This design was run with modified .lib files in place of the original ASAP7 PDK's. Gate delays, capacitances and power were changed (see the excerpt below), so these are not the results of the original ASAP7. The PDK's .lef, .gds and wire RC files are unchanged.

**src/rtl/cfg_loader.sv**
```systemverilog
// cfg_loader: parses 0xA5/index/payload/checksum byte frames into per-channel
// configuration registers and answers each complete frame with ACK or NAK.
module cfg_loader #(
  parameter int CH_NO       = 4,
  parameter int CONF_BITS   = 80,
  parameter int TIMEOUT_CYC = 100000
) (
  input  logic                       i_clk,
  input  logic                       i_rst,
  input  logic [7:0]                 in_data,
  input  logic                       in_valid,
  output logic [CH_NO*CONF_BITS-1:0] ch_conf,
  output logic [CH_NO-1:0]           conf_upd,
  output logic [7:0]                 resp_data,
  output logic                       resp_valid,
  input  logic                       resp_ready,
  output logic [7:0]                 err_cnt,
  output logic                       resp_ovr
);
  localparam int CONF_BYTES = CONF_BITS / 8;
  localparam int CW = $clog2(CONF_BYTES + 1);
  localparam int TW = $clog2(TIMEOUT_CYC + 1);
  typedef enum logic [1:0] {IDLE, INDEX, PAYLOAD, CHECK} state_t;
  state_t               r_state;
  logic [7:0]           r_idx;
  logic [7:0]           r_xor;
  logic [CW-1:0]        r_cnt;
  logic [TW-1:0]        r_timer;
  logic [CONF_BITS-1:0] r_stage;
  logic [CH_NO-1:0]     w_hit;
  logic                 w_load;
  logic                 w_good;
  logic                 w_tmo;
  always_comb begin
    for (int c = 0; c < CH_NO; c++) w_hit[c] = r_idx == 8'(c);
    w_load = in_valid && r_state == CHECK;
    w_good = in_data == r_xor && |w_hit;
    w_tmo  = r_state != IDLE && !in_valid && r_timer == TW'(TIMEOUT_CYC - 1);
  end
  // Payload shifts in from the top so byte 0 lands in bits [7:0] once the frame is complete.
  always_ff @(posedge i_clk) begin
    if (i_rst) begin
      r_state    <= IDLE;
      r_idx      <= '0;
      r_xor      <= '0;
      r_cnt      <= '0;
      r_timer    <= '0;
      r_stage    <= '0;
      ch_conf    <= '0;
      conf_upd   <= '0;
      resp_data  <= 8'h00;
      resp_valid <= 1'b0;
      resp_ovr   <= 1'b0;
      err_cnt    <= '0;
    end else begin
      conf_upd <= '0;
      r_timer  <= (r_state == IDLE || in_valid || w_tmo) ? '0 : r_timer + 1'b1;
      if (w_tmo) begin
        r_state <= IDLE;
        err_cnt <= (err_cnt == 8'hFF) ? err_cnt : err_cnt + 1'b1;
      end
      if (in_valid) begin
        case (r_state)
          IDLE: r_state <= (in_data == 8'hA5) ? INDEX : IDLE;
          INDEX: begin
            r_idx   <= in_data;
            r_xor   <= in_data;
            r_cnt   <= '0;
            r_state <= PAYLOAD;
          end
          PAYLOAD: begin
            r_stage <= {in_data, r_stage[CONF_BITS-1:8]};
            r_xor   <= r_xor ^ in_data;
            r_cnt   <= r_cnt + 1'b1;
            r_state <= (r_cnt == CW'(CONF_BYTES - 1)) ? CHECK : PAYLOAD;
          end
          CHECK: begin
            r_state <= IDLE;
            if (w_good) begin
              for (int c = 0; c < CH_NO; c++)
                if (w_hit[c]) ch_conf[c*CONF_BITS +: CONF_BITS] <= r_stage;
              conf_upd <= w_hit;
            end else begin
              err_cnt <= (err_cnt == 8'hFF) ? err_cnt : err_cnt + 1'b1;
            end
          end
          default: r_state <= IDLE;
        endcase
      end
      // A fresh response always wins; it only counts as an overwrite if the old one was not taken.
      if (w_load) begin
        resp_data  <= w_good ? 8'h06 : 8'h15;
        resp_valid <= 1'b1;
        if (resp_valid && !resp_ready) resp_ovr <= 1'b1;
      end else if (resp_valid && resp_ready) begin
        resp_valid <= 1'b0;
      end
    end
  end
endmodule
```
**config.mk**
```make
export PLATFORM = asap7
export DESIGN_NAME = cfg_loader
export DESIGN_NICKNAME = d
export VERILOG_FILES = /design/src/rtl/cfg_loader.sv
export SDC_FILE = /design/constraint.sdc
export NUM_CORES = 1
export LEC_CHECK = 0
export ABC_AREA = 1
export BUFFER_PORTS_ARGS = -buffer_cell BUFx2_ASAP7_75t_R
export CAP_MARGIN = 20
export CORE_ASPECT_RATIO = 2
export CORE_UTILIZATION = 60
export CORNER = TC
export CTS_BUF_LIST = BUFx8_ASAP7_75t_R
export CTS_CLUSTER_SIZE = 14
export DETAILED_ROUTE_END_ITERATION = 7
export GPL_TIMING_DRIVEN = 1
export HOLD_SLACK_MARGIN = 8.0
export PLACE_DENSITY = 0.84
export SETUP_SLACK_MARGIN = 15.0
export SLEW_MARGIN = 40
export SYNTH_ARGS = -nofsm -noshare
export SYNTH_HDL_FRONTEND = slang
export SYNTH_SLANG_ARGS = --single-unit
export TC_NLDM_LIB_FILES = /design/modified/asap7sc7p5t_AO_RVT_TT_nldm_211120.lib /design/modified/asap7sc7p5t_INVBUF_RVT_TT_nldm_220122.lib /design/modified/asap7sc7p5t_OA_RVT_TT_nldm_211120.lib /design/modified/asap7sc7p5t_SIMPLE_RVT_TT_nldm_211120.lib /design/modified/asap7sc7p5t_SEQ_RVT_TT_nldm_220123.lib
```
**constraint.sdc**
```tcl
# times in ps, capacitances in fF
create_clock -name i_clk -period 400 [get_ports i_clk]
set_input_delay 40 -clock i_clk [delete_from_list [all_inputs] [get_ports i_clk]]
set_output_delay 40 -clock i_clk [all_outputs]
set_load 5 [all_outputs]
```
**asap7_excerpts/config.mk**
```make
# Excerpt of asap7/config.mk
# The design's config.mk overrides what is set with ?=.
export DONT_USE_CELLS          = *x1p*_ASAP7* *xp*_ASAP7*
export DONT_USE_CELLS          += SDF* ICG*
export IO_PLACER_H             ?= M4
export IO_PLACER_V             ?= M5
export MIN_ROUTING_LAYER       ?= M2
export MIN_CLK_ROUTING_LAYER   ?= M4
export MAX_ROUTING_LAYER       ?= M7
```
**asap7_excerpts/tech.lef**
```lef
# Excerpt of asap7/lef/asap7_tech_1x_201209.lef
LAYER M2
  TYPE ROUTING ;
  DIRECTION HORIZONTAL ;
  WIDTH 0.018 ;
  PITCH 0.045 0.036 ;
END M2
LAYER M3
  TYPE ROUTING ;
  DIRECTION VERTICAL ;
  PITCH 0.036 ;
  WIDTH 0.018 ;
END M3
LAYER M4
  TYPE ROUTING ;
  DIRECTION HORIZONTAL ;
  PITCH 0.048 ;
  WIDTH 0.024 ;
END M4
LAYER M5
  TYPE ROUTING ;
  DIRECTION VERTICAL ;
  PITCH 0.048 ;
  WIDTH 0.024 ;
END M5
LAYER M6
  TYPE ROUTING ;
  DIRECTION HORIZONTAL ;
  PITCH 0.064 ;
  WIDTH 0.032 ;
END M6
LAYER M7
  TYPE ROUTING ;
  DIRECTION VERTICAL ;
  PITCH 0.064 ;
  WIDTH 0.032 ;
  TYPE ROUTING ;
  DIRECTION VERTICAL ;
END M7
# Excerpt of asap7/lef/asap7sc7p5t_28_R_1x_220121a.lef
SITE asap7sc7p5t
  CLASS CORE ;
  SIZE 0.054 BY 0.270 ;
END asap7sc7p5t
```
**asap7_excerpts/setRC.tcl**
```tcl
# Excerpt of asap7/setRC.tcl
# Resistance in kohm and capacitance in fF, per um of wire. Final timing uses extracted values instead.
set_layer_rc -layer M2 -resistance 4.62311E-02 -capacitance 1.84542E-01
set_layer_rc -layer M3 -resistance 3.63251E-02 -capacitance 1.53955E-01
set_layer_rc -layer M4 -resistance 2.03083E-02 -capacitance 1.89434E-01
set_layer_rc -layer M5 -resistance 1.93005E-02 -capacitance 1.71593E-01
set_layer_rc -layer M6 -resistance 1.18619E-02 -capacitance 1.76146E-01
set_layer_rc -layer M7 -resistance 1.25311E-02 -capacitance 1.47030E-01
set_wire_rc -signal -resistance 3.23151E-02 -capacitance 1.73323E-01
set_wire_rc -clock -resistance 5.13971E-02 -capacitance 1.44549E-01
```
**asap7_excerpts/modified/cells.lib**
```liberty
/* Modified .lib (not the original ASAP7 values) */
/* An excerpt, not the whole library; the values are the modified ones that the flow read. Cells:
   for some kinds of gate, the type with the most instances after synthesis. Some cells of the worst
   setup path after layout are included. Some of that path's arcs have their delay table, with only
   the index points near the path's slews and loads. Of an arc's conditions, only those that set its
   delay on the path are kept. The other tables are samples, cut to their first index points. All
   files have the units and conditions of the first. Everything else is left out. */
/* /design/modified/asap7sc7p5t_AO_RVT_TT_nldm_211120.lib (modified) */
library (asap7sc7p5t_AO_RVT_TT_nldm_211120) {
  delay_model : table_lookup;
  capacitive_load_unit (1,ff);
  leakage_power_unit : "1pW";
  time_unit : "1ps";
  voltage_unit : "1V";
  nom_voltage : 0.7;
  lu_table_template (delay_template_7x7_x1) {
    variable_1 : input_net_transition;
    variable_2 : total_output_net_capacitance;
  }
  power_lut_template (power_template_7x7_x1) {
    variable_1 : input_transition_time;
    variable_2 : total_output_net_capacitance;
  }
  cell (AOI21x1_ASAP7_75t_R) {
    area : 0.11664;
    leakage_power () {
      value : 91.4105;
    }
    pin (Y) {
      direction : output;
      function : "(!A1 * !B) + (!A2 * !B)";
      max_capacitance : 23.04;
      timing () {
        related_pin : "A1";
        timing_sense : negative_unate;
        timing_type : combinational;
        cell_rise (delay_template_7x7_x1) {
          index_1 ("5, 10, 20");
          index_2 ("0.36, 0.72, 1.44");
          values ( \
            "4.93439, 5.85719, 7.63032", \
            "5.68758, 6.60162, 8.38536", \
            "6.81138, 7.91172, 9.89394" \
          );
        }
      }
      internal_power () {
        related_pin : "B";
        when : "(!A1 * !A2)";
        rise_power (power_template_7x7_x1) {
          index_1 ("5, 10");
          index_2 ("0.36, 0.72");
          values ( \
            "0.36273, 0.368374", \
            "0.354514, 0.361534" \
          );
        }
      }
    }
    pin (A1) {
      direction : input;
      capacitance : 1.06802;
    }
    pin (A2) {
      direction : input;
      capacitance : 0.924757;
    }
    pin (B) {
      direction : input;
      capacitance : 1.089;
    }
  }
}
/* /design/modified/asap7sc7p5t_INVBUF_RVT_TT_nldm_220122.lib (modified) */
library (asap7sc7p5t_INVBUF_RVT_TT_nldm_211120) {
  lu_table_template (delay_template_7x7_x1) {
    variable_1 : input_net_transition;
    variable_2 : total_output_net_capacitance;
  }
  cell (BUFx2_ASAP7_75t_R) {
    area : 0.0729;
    leakage_power () {
      value : 124.148;
    }
    pin (Y) {
      direction : output;
      function : "A";
      max_capacitance : 92.16;
      timing () {
        related_pin : "A";
        timing_sense : positive_unate;
        timing_type : combinational;
        cell_fall (delay_template_7x7_x1) {
          index_1 ("5, 10, 20");
          index_2 ("1.44, 2.88");
          values ( \
            "12.0049, 13.9865", \
            "13.1003, 15.0961", \
            "15.4923, 17.4324" \
          );
        }
      }
    }
    pin (A) {
      direction : input;
      capacitance : 0.625106;
    }
  }
  cell (BUFx6f_ASAP7_75t_R) {
    area : 0.1458;
    pin (Y) {
      direction : output;
      function : "A";
      max_capacitance : 184.32;
      timing () {
        related_pin : "A";
        timing_sense : positive_unate;
        timing_type : combinational;
        cell_rise (delay_template_7x7_x1) {
          index_1 ("40, 80, 160, 320");
          index_2 ("11.52, 23.04, 46.08");
          values ( \
            "20.4608, 25.6473, 35.7068", \
            "25.003, 30.1962, 40.28", \
            "31.1259, 36.3364, 46.3723", \
            "39.0907, 44.4629, 54.4443" \
          );
        }
      }
    }
    pin (A) {
      direction : input;
      capacitance : 1.40736;
    }
  }
  cell (BUFx8_ASAP7_75t_R) {
    area : 0.17496;
    pin (Y) {
      direction : output;
      function : "A";
      max_capacitance : 368.64;
      timing () {
        related_pin : "A";
        timing_sense : positive_unate;
        timing_type : combinational;
        cell_fall (delay_template_7x7_x1) {
          index_1 ("5, 10");
          index_2 ("23.04, 46.08, 92.16");
          values ( \
            "22.4041, 29.1242, 41.7498", \
            "23.5309, 30.254, 42.8819" \
          );
        }
      }
    }
    pin (A) {
      direction : input;
      capacitance : 0.996893;
    }
  }
  cell (INVx1_ASAP7_75t_R) {
    area : 0.04374;
    leakage_power () {
      value : 39.9039;
    }
    pin (Y) {
      direction : output;
      function : "!A";
      max_capacitance : 46.08;
    }
    pin (A) {
      direction : input;
      capacitance : 0.613729;
    }
  }
  cell (INVx2_ASAP7_75t_R) {
    area : 0.05832;
    pin (Y) {
      direction : output;
      function : "!A";
      max_capacitance : 92.16;
      timing () {
        related_pin : "A";
        timing_sense : negative_unate;
        timing_type : combinational;
        cell_rise (delay_template_7x7_x1) {
          index_1 ("160, 320");
          index_2 ("23.04, 46.08, 92.16");
          values ( \
            "57.0823, 83.0218, 131.642", \
            "78.5765, 113.198, 164.976" \
          );
        }
      }
    }
    pin (A) {
      direction : input;
      capacitance : 1.18088;
    }
  }
}
/* /design/modified/asap7sc7p5t_OA_RVT_TT_nldm_211120.lib (modified) */
library (asap7sc7p5t_OA_RVT_TT_nldm_211120) {
  lu_table_template (delay_template_7x7_x1) {
    variable_1 : input_net_transition;
    variable_2 : total_output_net_capacitance;
  }
  cell (OA21x2_ASAP7_75t_R) {
    area : 0.10206;
    leakage_power () {
      value : 112.028;
    }
    pin (Y) {
      direction : output;
      function : "(A1 * B) + (A2 * B)";
      max_capacitance : 92.16;
      timing () {
        related_pin : "B";
        timing_sense : positive_unate;
        timing_type : combinational;
        when : "(A1 * !A2)";
        cell_rise (delay_template_7x7_x1) {
          index_1 ("10, 20, 40, 80, 160, 320");
          index_2 ("1.44, 2.88");
          values ( \
            "20.8787, 24.2238", \
            "22.9615, 26.3013", \
            "26.6586, 30.039", \
            "32.2074, 35.6797", \
            "39.9603, 43.5972", \
            "50.1904, 54.204" \
          );
        }
      }
    }
    pin (A1) {
      direction : input;
      capacitance : 0.599059;
    }
    pin (A2) {
      direction : input;
      capacitance : 0.631682;
    }
    pin (B) {
      direction : input;
      capacitance : 0.618466;
    }
  }
}
/* /design/modified/asap7sc7p5t_SIMPLE_RVT_TT_nldm_211120.lib (modified) */
library (asap7sc7p5t_SIMPLE_RVT_TT_nldm_211120) {
  lu_table_template (delay_template_7x7_x1) {
    variable_1 : input_net_transition;
    variable_2 : total_output_net_capacitance;
  }
  power_lut_template (power_template_7x7_x1) {
    variable_1 : input_transition_time;
    variable_2 : total_output_net_capacitance;
  }
  cell (AND2x2_ASAP7_75t_R) {
    area : 0.08748;
    leakage_power () {
      value : 133.31;
    }
    pin (Y) {
      direction : output;
      function : "(A * B)";
      max_capacitance : 92.16;
      timing () {
        related_pin : "A";
        timing_sense : positive_unate;
        timing_type : combinational;
        cell_rise (delay_template_7x7_x1) {
          index_1 ("5, 10, 20");
          index_2 ("1.44, 2.88, 5.76");
          values ( \
            "12.1654, 14.4087, 18.3062", \
            "12.9237, 15.1602, 19.0727", \
            "14.369, 16.6017, 20.5042" \
          );
        }
      }
    }
    pin (A) {
      direction : input;
      capacitance : 0.604158;
    }
    pin (B) {
      direction : input;
      capacitance : 0.657902;
    }
  }
  cell (NAND2x1_ASAP7_75t_R) {
    area : 0.08748;
    leakage_power () {
      value : 116.781;
    }
    pin (Y) {
      direction : output;
      function : "(!A) + (!B)";
      max_capacitance : 46.08;
      timing () {
        related_pin : "A";
        timing_sense : negative_unate;
        timing_type : combinational;
        cell_rise (delay_template_7x7_x1) {
          index_1 ("5, 10, 20");
          index_2 ("0.72, 1.44");
          values ( \
            "7.47151, 9.60574", \
            "8.7066, 10.9109", \
            "11.3405, 13.5032" \
          );
        }
      }
    }
    pin (A) {
      direction : input;
      capacitance : 1.18822;
    }
    pin (B) {
      direction : input;
      capacitance : 1.1884;
    }
  }
  cell (NOR3x1_ASAP7_75t_R) {
    area : 0.16038;
    leakage_power () {
      value : 102.118;
    }
    pin (Y) {
      direction : output;
      function : "(!A * !B * !C)";
      max_capacitance : 46.08;
      timing () {
        related_pin : "A";
        timing_sense : negative_unate;
        timing_type : combinational;
        cell_rise (delay_template_7x7_x1) {
          index_1 ("5, 10, 20");
          index_2 ("0.72, 1.44");
          values ( \
            "5.22311, 6.92613", \
            "5.99076, 7.741", \
            "7.35693, 9.36972" \
          );
        }
      }
      internal_power () {
        related_pin : "C";
        rise_power (power_template_7x7_x1) {
          index_1 ("5, 10, 20");
          index_2 ("0.72, 1.44");
          values ( \
            "0.899995, 0.901284", \
            "0.895445, 0.898568", \
            "0.890101, 0.892742" \
          );
        }
      }
    }
    pin (A) {
      direction : input;
      capacitance : 1.05267;
    }
    pin (B) {
      direction : input;
      capacitance : 1.02257;
    }
    pin (C) {
      direction : input;
      capacitance : 0.98816;
    }
  }
  cell (TIELOx1_ASAP7_75t_R) {
    area : 0.04374;
    leakage_power () {
      value : 1.44036;
    }
    pin (L) {
      direction : output;
      function : "0";
    }
  }
  cell (XOR2x2_ASAP7_75t_R) {
    area : 0.16038;
    leakage_power () {
      value : 287.154;
    }
    pin (Y) {
      direction : output;
      function : "(A * !B) + (!A * B)";
      max_capacitance : 92.16;
      timing () {
        related_pin : "A";
        timing_sense : positive_unate;
        timing_type : combinational;
        when : "!B";
        cell_rise (delay_template_7x7_x1) {
          index_1 ("5, 10, 20");
          index_2 ("1.44, 2.88, 5.76");
          values ( \
            "21.5015, 25.1481, 31.3977", \
            "22.6275, 26.2716, 32.5211", \
            "24.7153, 28.3424, 34.5701" \
          );
        }
      }
    }
    pin (A) {
      direction : input;
      capacitance : 0.939254;
    }
    pin (B) {
      direction : input;
      capacitance : 0.991472;
    }
  }
}
/* /design/modified/asap7sc7p5t_SEQ_RVT_TT_nldm_220123.lib (modified) */
library (asap7sc7p5t_SEQ_RVT_TT_nldm_220123) {
  lu_table_template (delay_template_7x7) {
    variable_1 : input_net_transition;
    variable_2 : total_output_net_capacitance;
  }
  power_lut_template (passive_power_template_7x1) {
    variable_1 : input_transition_time;
  }
  cell (DFFHQNx1_ASAP7_75t_R) {
    area : 0.2916;
    leakage_power () {
      value : 158.519;
    }
    pin (QN) {
      direction : output;
      function : "IQN";
      max_capacitance : 46.08;
      timing () {
        related_pin : "CLK";
        timing_sense : non_unate;
        timing_type : rising_edge;
        cell_rise (delay_template_7x7) {
          index_1 ("5, 10");
          index_2 ("0.72, 1.44");
          values ( \
            "38.915, 42.9596", \
            "40.3474, 44.3965" \
          );
        }
      }
    }
    pin (CLK) {
      direction : input;
      capacitance : 0.526957;
      internal_power () {
        when : "(!D * !QN)";
        fall_power (passive_power_template_7x1) {
          index_1 ("5, 10, 20");
          values ( \
            "0.70582, 0.701598, 0.694342" \
          );
        }
      }
    }
    pin (D) {
      direction : input;
      capacitance : 0.620292;
    }
    ff (IQN,IQNN) {
      clocked_on : "CLK";
      next_state : "!D";
    }
  }
}
```
Results with the modified .lib:
# Word-level counts from Yosys, hierarchy flattened
# Cells that the tools add are included.
dict set report classes {
  add_sub_neg 3
  eq_ne 11
  mux 15
  bitwise_logic 4
  n_reduce_logical 27
}
# operator count
set op_table {}
lappend op_table {{$mux W8} 5}
lappend op_table {{$add A17 B1 Y17 const B} 1}
lappend op_table {{$eq A17 B17 Y1 const B} 1}
lappend op_table {{$eq A8 B2 Y1 const B} 2}
lappend op_table {{$eq A8 B8 Y1 const B} 2}
lappend op_table {{$pmux W8 S2} 1}
lappend op_table {{$reduce_and A4 Y1} 4}
lappend op_table {{$add A8 B1 Y8 const B} 1}
lappend op_table {{$eq A8 B1 Y1 const B} 1}
lappend op_table {{$eq A8 B8 Y1} 1}
lappend op_table {{$logic_not A8 Y1} 1}
lappend op_table {{$pmux W2 S4} 1}
lappend op_table {{$pmux W4 S2} 1}
lappend op_table {{$reduce_and A2 Y1} 4}
lappend op_table {{$reduce_bool A2 Y1} 4}
lappend op_table {{$reduce_or A4 Y1} 2}
lappend op_table {{$xor A8 B8 Y8} 1}
lappend op_table {{$logic_and A1 B1 Y1} 6}
lappend op_table {{$mux W5} 1}
lappend op_table {{$add A4 B1 Y4 const B} 1}
lappend op_table {{$eq A2 B2 Y1 const B} 2}
lappend op_table {{$eq A4 B4 Y1 const B} 1}
lappend op_table {{$mux W1} 4}
lappend op_table {{$mux W2} 2}
lappend op_table {{other kinds (6)} 10}
dict set report word_totals {
  register_bits 461
  inputBits 12
  out_inout_bits 342
  word_cells 75
}

# Depth between registers and ports, before layout
dict set report logic_depth {
  word_depth 7
  mapped_depth 12
  depth_no_buf 12
}

# Worst setup path after synthesis
# OpenSTA, ideal clock, no wires.
dict set report synth_timing {
  path_type {register to register}
  from {reg r_idx[2]}
  to {reg ch_conf[272]}
  setup_ps 13.7
  t_arrival_ps 162.5
  t_required_ps 386.3
  path_slack_ps 223.8
  path_stages_with_launch 10
  n_path_buf 2
  period_less_slack_ps 176.2
  path_cell_list {DFFHQNx1 -> NAND2x1 -> NOR3x2 -> NAND2x2 -> NOR3x2 -> NAND2x2 -> BUFx12f -> BUFx12f -> NOR3x1 -> NOR3x2}
}
dict set report synth_between {
  elab_chain_len 4
  word_cells_on_any_way 7
  classes_between {eq/ne: 3; reduce/logical: 4}
}
# element line
set synth_rtl {}
lappend synth_rtl {{start, declared} 25} ;# logic [7:0] r_idx;
lappend synth_rtl {{start signal, assigned} 66} ;# r_idx <= in_data;
lappend synth_rtl {{$eq A8 B1 Y1, or another cell as far along} 35} ;# for (int c = 0; c < CH_NO; c++) w_hit[c] = r_idx == 8'(c);
lappend synth_rtl {{$reduce_or A4 Y1} 37} ;# w_good = in_data == r_xor && |w_hit;
lappend synth_rtl {{$logic_and A1 B1 Y1} 37}
lappend synth_rtl {{$reduce_and A4 Y1 (no source line) *} -}
lappend synth_rtl {{end signal, assigned by index} 81} ;# if (w_hit[c]) ch_conf[c*CONF_BITS +: CONF_BITS] <= r_stage;
lappend synth_rtl {{end, declared} 12} ;# output logic [CH_NO*CONF_BITS-1:0] ch_conf,
# Every way passes the cells marked *; elsewhere a longest branch is shown, timed or not.
# A chain may end at the register's enable or synchronous reset.

# The excerpt's cells in the synthesized netlist
# cell_type count area_um2
set synth_cell_usage {}
lappend synth_cell_usage {NOR3x1 628 100.719}
lappend synth_cell_usage {INVx1 478 20.908}
lappend synth_cell_usage {DFFHQNx1 456 132.970}
lappend synth_cell_usage {AOI21x1 333 38.841}
lappend synth_cell_usage {OA21x2 196 20.004}
lappend synth_cell_usage {BUFx2 115 8.384}
lappend synth_cell_usage {NAND2x1 22 1.925}
lappend synth_cell_usage {AND2x2 15 1.312}
lappend synth_cell_usage {INVx2 11 0.642}
lappend synth_cell_usage {XOR2x2 1 0.160}
lappend synth_cell_usage {BUFx6f 1 0.146}
lappend synth_cell_usage {TIELOx1 1 0.044}
lappend synth_cell_usage {{types not in the excerpt (13)} 262 37.923}
lappend synth_cell_usage {{all cells} 2519 363.975}

# Slew, load and delay along the final worst setup path
# Loads are pin plus wire capacitance. Wire resistance can move a delay away from a plain table lookup.
dict set report layout_launch {
  path_type {input to register}
  port_arrival_ps 40.0
}
# cell_type pins edge_in_out input_wire_delay_ps input_transition_ps load_fF cell_delay_ps out_arrival_ps
set layout_path_arcs {}
lappend layout_path_arcs {BUFx2 A->Y fall->fall 0.0 0.1 1.10 10.4 50.5}
lappend layout_path_arcs {BUFx8 A->Y fall->fall 0.1 5.5 74.89 20.7 71.3}
lappend layout_path_arcs {INVx2 A->Y fall->rise 54.2 170.9 43.96 72.2 197.7}
lappend layout_path_arcs {BUFx6f A->Y rise->rise 12.9 138.0 40.57 32.0 242.5}
lappend layout_path_arcs {OA21x2 B->Y rise->rise 32.3 107.2 0.68 33.0 307.9}
lappend layout_path_arcs {OA21x2 B->Y rise->rise 0.0 10.0 0.71 19.2 327.1}
dict set report layout_path_end {
  t_arrival_ps 327.1
  t_required_ps 443.4
  path_slack_ps 116.3
}

Results with the modified .lib:
==> results.toml <==
[pwr]
swShare_pct = 19.21
power_frac_comb_pct = 2.1
peakVddDrop_uv = 3160
power_switching_w = 0.0005548
cellPowerDensity_nw_per_um2 = 7314
internal_power_w = 0.002334
clockPowerShare_pct = 39.8
seq_power_share_pct = 58.1
p_leak_nw = 293.1

[synth]
synth_seq_cells = 456
yosysSeqAreaShare_pct = 36.53
synthCells = 2519
syn-cell-area_sq_um = 364.0
synth.yosys.warnings = 1
syn_avg_cell_area_sq_um = 0.1445
synth.top_cells.by_count = "NOR3x1 (628), INVx1 (478), DFFHQNx1 (456), AOI21x1 (333), OA21x2 (196)"
synthArstFlopShare_pct = 0
ys_top_cells_by_area = "DFFHQNx1 (37%), NOR3x1 (28%), AOI21x1 (11%)"
netlist.area_leader.share_pct = 36.53
yosys_most_used_dff = "DFFHQNx1"
yosys.area.top_type = "DFFHQNx1"
synth.distinct_cells = 25
synth.most_common_cell = "NOR3x1"

[critical_path]
reg2regPathDepth = 8
reg2reg_from = "r_idx[7]"
reg2reg_slack_ps = 122
crit_path_max_fanout = 61
slowest_stage = "INVx2"
slowest_delay_ps = 72
cp.arrival_ps = 327
cp.required_ps = 443
r2r_end = "ch_conf[101]"
critPathLaunchType = "input pin"
crit_top_cell = "OA21x2"
crit_path_end_kind = "flop"
path_cells = "BUFx2, BUFx8, INVx2, BUFx6f, OA21x2, OA21x2"
critPathKind = "in -> reg"

[floorplan]
core_area_sq_um = 600.9
fp.dieArea_sq_um = 715.1
initial_utilization_pct = 60.57
die-width_um = 19.42
io_pins = 354
rows = 128
die-height_um = 36.83

[layout]
final_layout_size_suffix_gt1_share_pct = 26.92
diodes = 0
multi_input_area_sq_um = 187.1
fin_cells = 3068
layout.nets = 2792
fillCellCount = 2801
syn2layout_area_growth_pct = 8.512
regArea_sq_um = 133.0

[clock_network]
clkTransAtPathRegs_ps = 12
clockBufferDepth = 3
cts_buffers = 45
post-cts-setup-buffer-count = 0
cts_root_buf = "BUFx8"
cts_resized = 0
htree_levels = 2
cts_tree = "built"
clkSinkCount = 456
holdBufCountCts = 11
clock_latency_ps = 59

[route]
wl_per_cell_um = 2.560
wl_um = 7854
via_per_inst = 7.416
drt_iter0_drc = 363
first_pass_iters = 4
vias = 22750
wl_m2_um = 2635
m3_length_um = 4271
postRouteAntennaNets = 0
dr_wl_m4_um = 724
drc = 0

[sta]
whs_ps = 14.61
finalWorstSetupSlack_ps = 116.3
fmax_mhz = 3525
worstMarginPinSlew_ps = 221.6
clock_skew_ps = 6.352
slew_headroom_pct = 30.76
drv_slew = 0
setup_tns_ps = 0
rsz0062_at_grt = "false"
hold_viol = 0
setup_violations = 0
min_period_ps = 283.7
period_share_pct = 70.93

[global_routing]
grt-ovfl-total = 0
grt_pass1_vias = 21340
track_usage_pct = 13.03
top_usage_layer = "M3"
grt_start_max_net_pins = 81
m3_usage_pct = 29.81
m2_usage_pct = 26.67
use_m4_pct = 3.497
grt_pass1_wl_um = 11920

[place]
dpl.cell_count = 2974
port_buffers = 349
pre_cts_slack_ps = 130.5
dp_hpwl_um = 5537
place_congestion = 0.5690

[hold_path]
min_from = "resp_ready"
hold_depth = 4
min_to = "resp_valid"
hp-class = "in -> reg"

[run]
maxCapViolCount = 0

[outcome]
outcome = "finished clean"
-- critical path, delay by kind of cell --
kind                   cells  cell delay, ps
AOI/OAI and AO/OA          2              52
buffers and inverters      4             135
-- per-stage QoR --
stage	power, W	util, %	cell area (sq um)
6_report	0.002889	65.72	395.0
2_1_floorplan	0.001772	-	364.1
4_1_cts	0.002891	65.43	393.2
3_5_place_dp	0.001775	63.39	380.9
3_3_place_gp	0.001775	63.39	380.9
5_1_grt	0.002932	65.72	395.0
-- power by group through the flow --
stage | registers (W) | logic, W | clock network, W
floorplan | 0.00172 | 0.0000516 | 0
finish | 0.00168 | 0.0000611 | 0.00115
detailed placement | 0.00172 | 0.0000550 | 0
global placement | 0.00172 | 0.0000543 | 0
global route | 0.00168 | 0.0000629 | 0.00119
CTS | 0.00168 | 0.0000572 | 0.00115
-- layout by cell type (no fill, tap or decap), types with 22 or more instances in the layout --
cell / Yosys / final
NOR3x1: 628 / 628
BUFx2: 115 / 359
NAND2x1: 22 / 22
AOI21x1: 333 / 333
INVx1: 478 / 489
DFFHQNx1: 456 / 456
BUFx3: 58 / 36
NOR2x1: 84 / 84
NOR3x2: 39 / 39
BUFx8: 0 / 61
OA21x2: 196 / 196
-- layer usage --
layer | share of wire [%] | vias up
M7 | 0 | -
M6 | 0 | 0
M5 | 2.8 | 0
M4 | 9.2 | 220
M3 | 54 | 1278
M2 | 34 | 12640
M1 | - | 8618
-- registers in the layout (all words and copies together), names as in the netlist --
| register | flops |
|---|---|
| r_stage | 80 |
| ch_conf | 320 |
| err_cnt | 8 |
| r_xor | 8 |
| r_timer | 17 |
| r_state | 2 |
| conf_upd | 4 |
| r_cnt | 4 |
| r_idx | 8 |
| resp_ovr | 1 |
| resp_valid | 1 |
| resp_data | 3 |
-- worst max-delay path by stage --
stage / from / to / slack (ps) / cells after the start
finish: i_rst / r_stage[50] / 116 / 6
floorplan: r_idx[2] / ch_conf[272] / 224 / 9
detailed placement: r_idx[7] / ch_conf[102] / 130 / 8
global route: r_idx[7] / ch_conf[99] / 113 / 8
CTS: r_idx[7] / ch_conf[94] / 131 / 8
global placement: r_idx[2] / ch_conf[103] / 137 / 8
-- final cells by class --
class	instances	area share [%]
tap	256	1.890
multi-input combinational	1366	47.38
clock buffer	60	2.658
clock inverter	19	0.2547
inverter	489	5.467
timing repair buffer	418	8.634
tie	4	0.04430
sequential	456	33.67
-- cells by family after synthesis --
group	count (synthesis)	share of synthesized area, %
other cells	1	0.01202
simple gates	818	34.64
flops	456	36.53
xor+xnor	1	0.04406
buf+inv	696	12.04
compound gates	547	16.74
(Power assumes the default switching activity.)
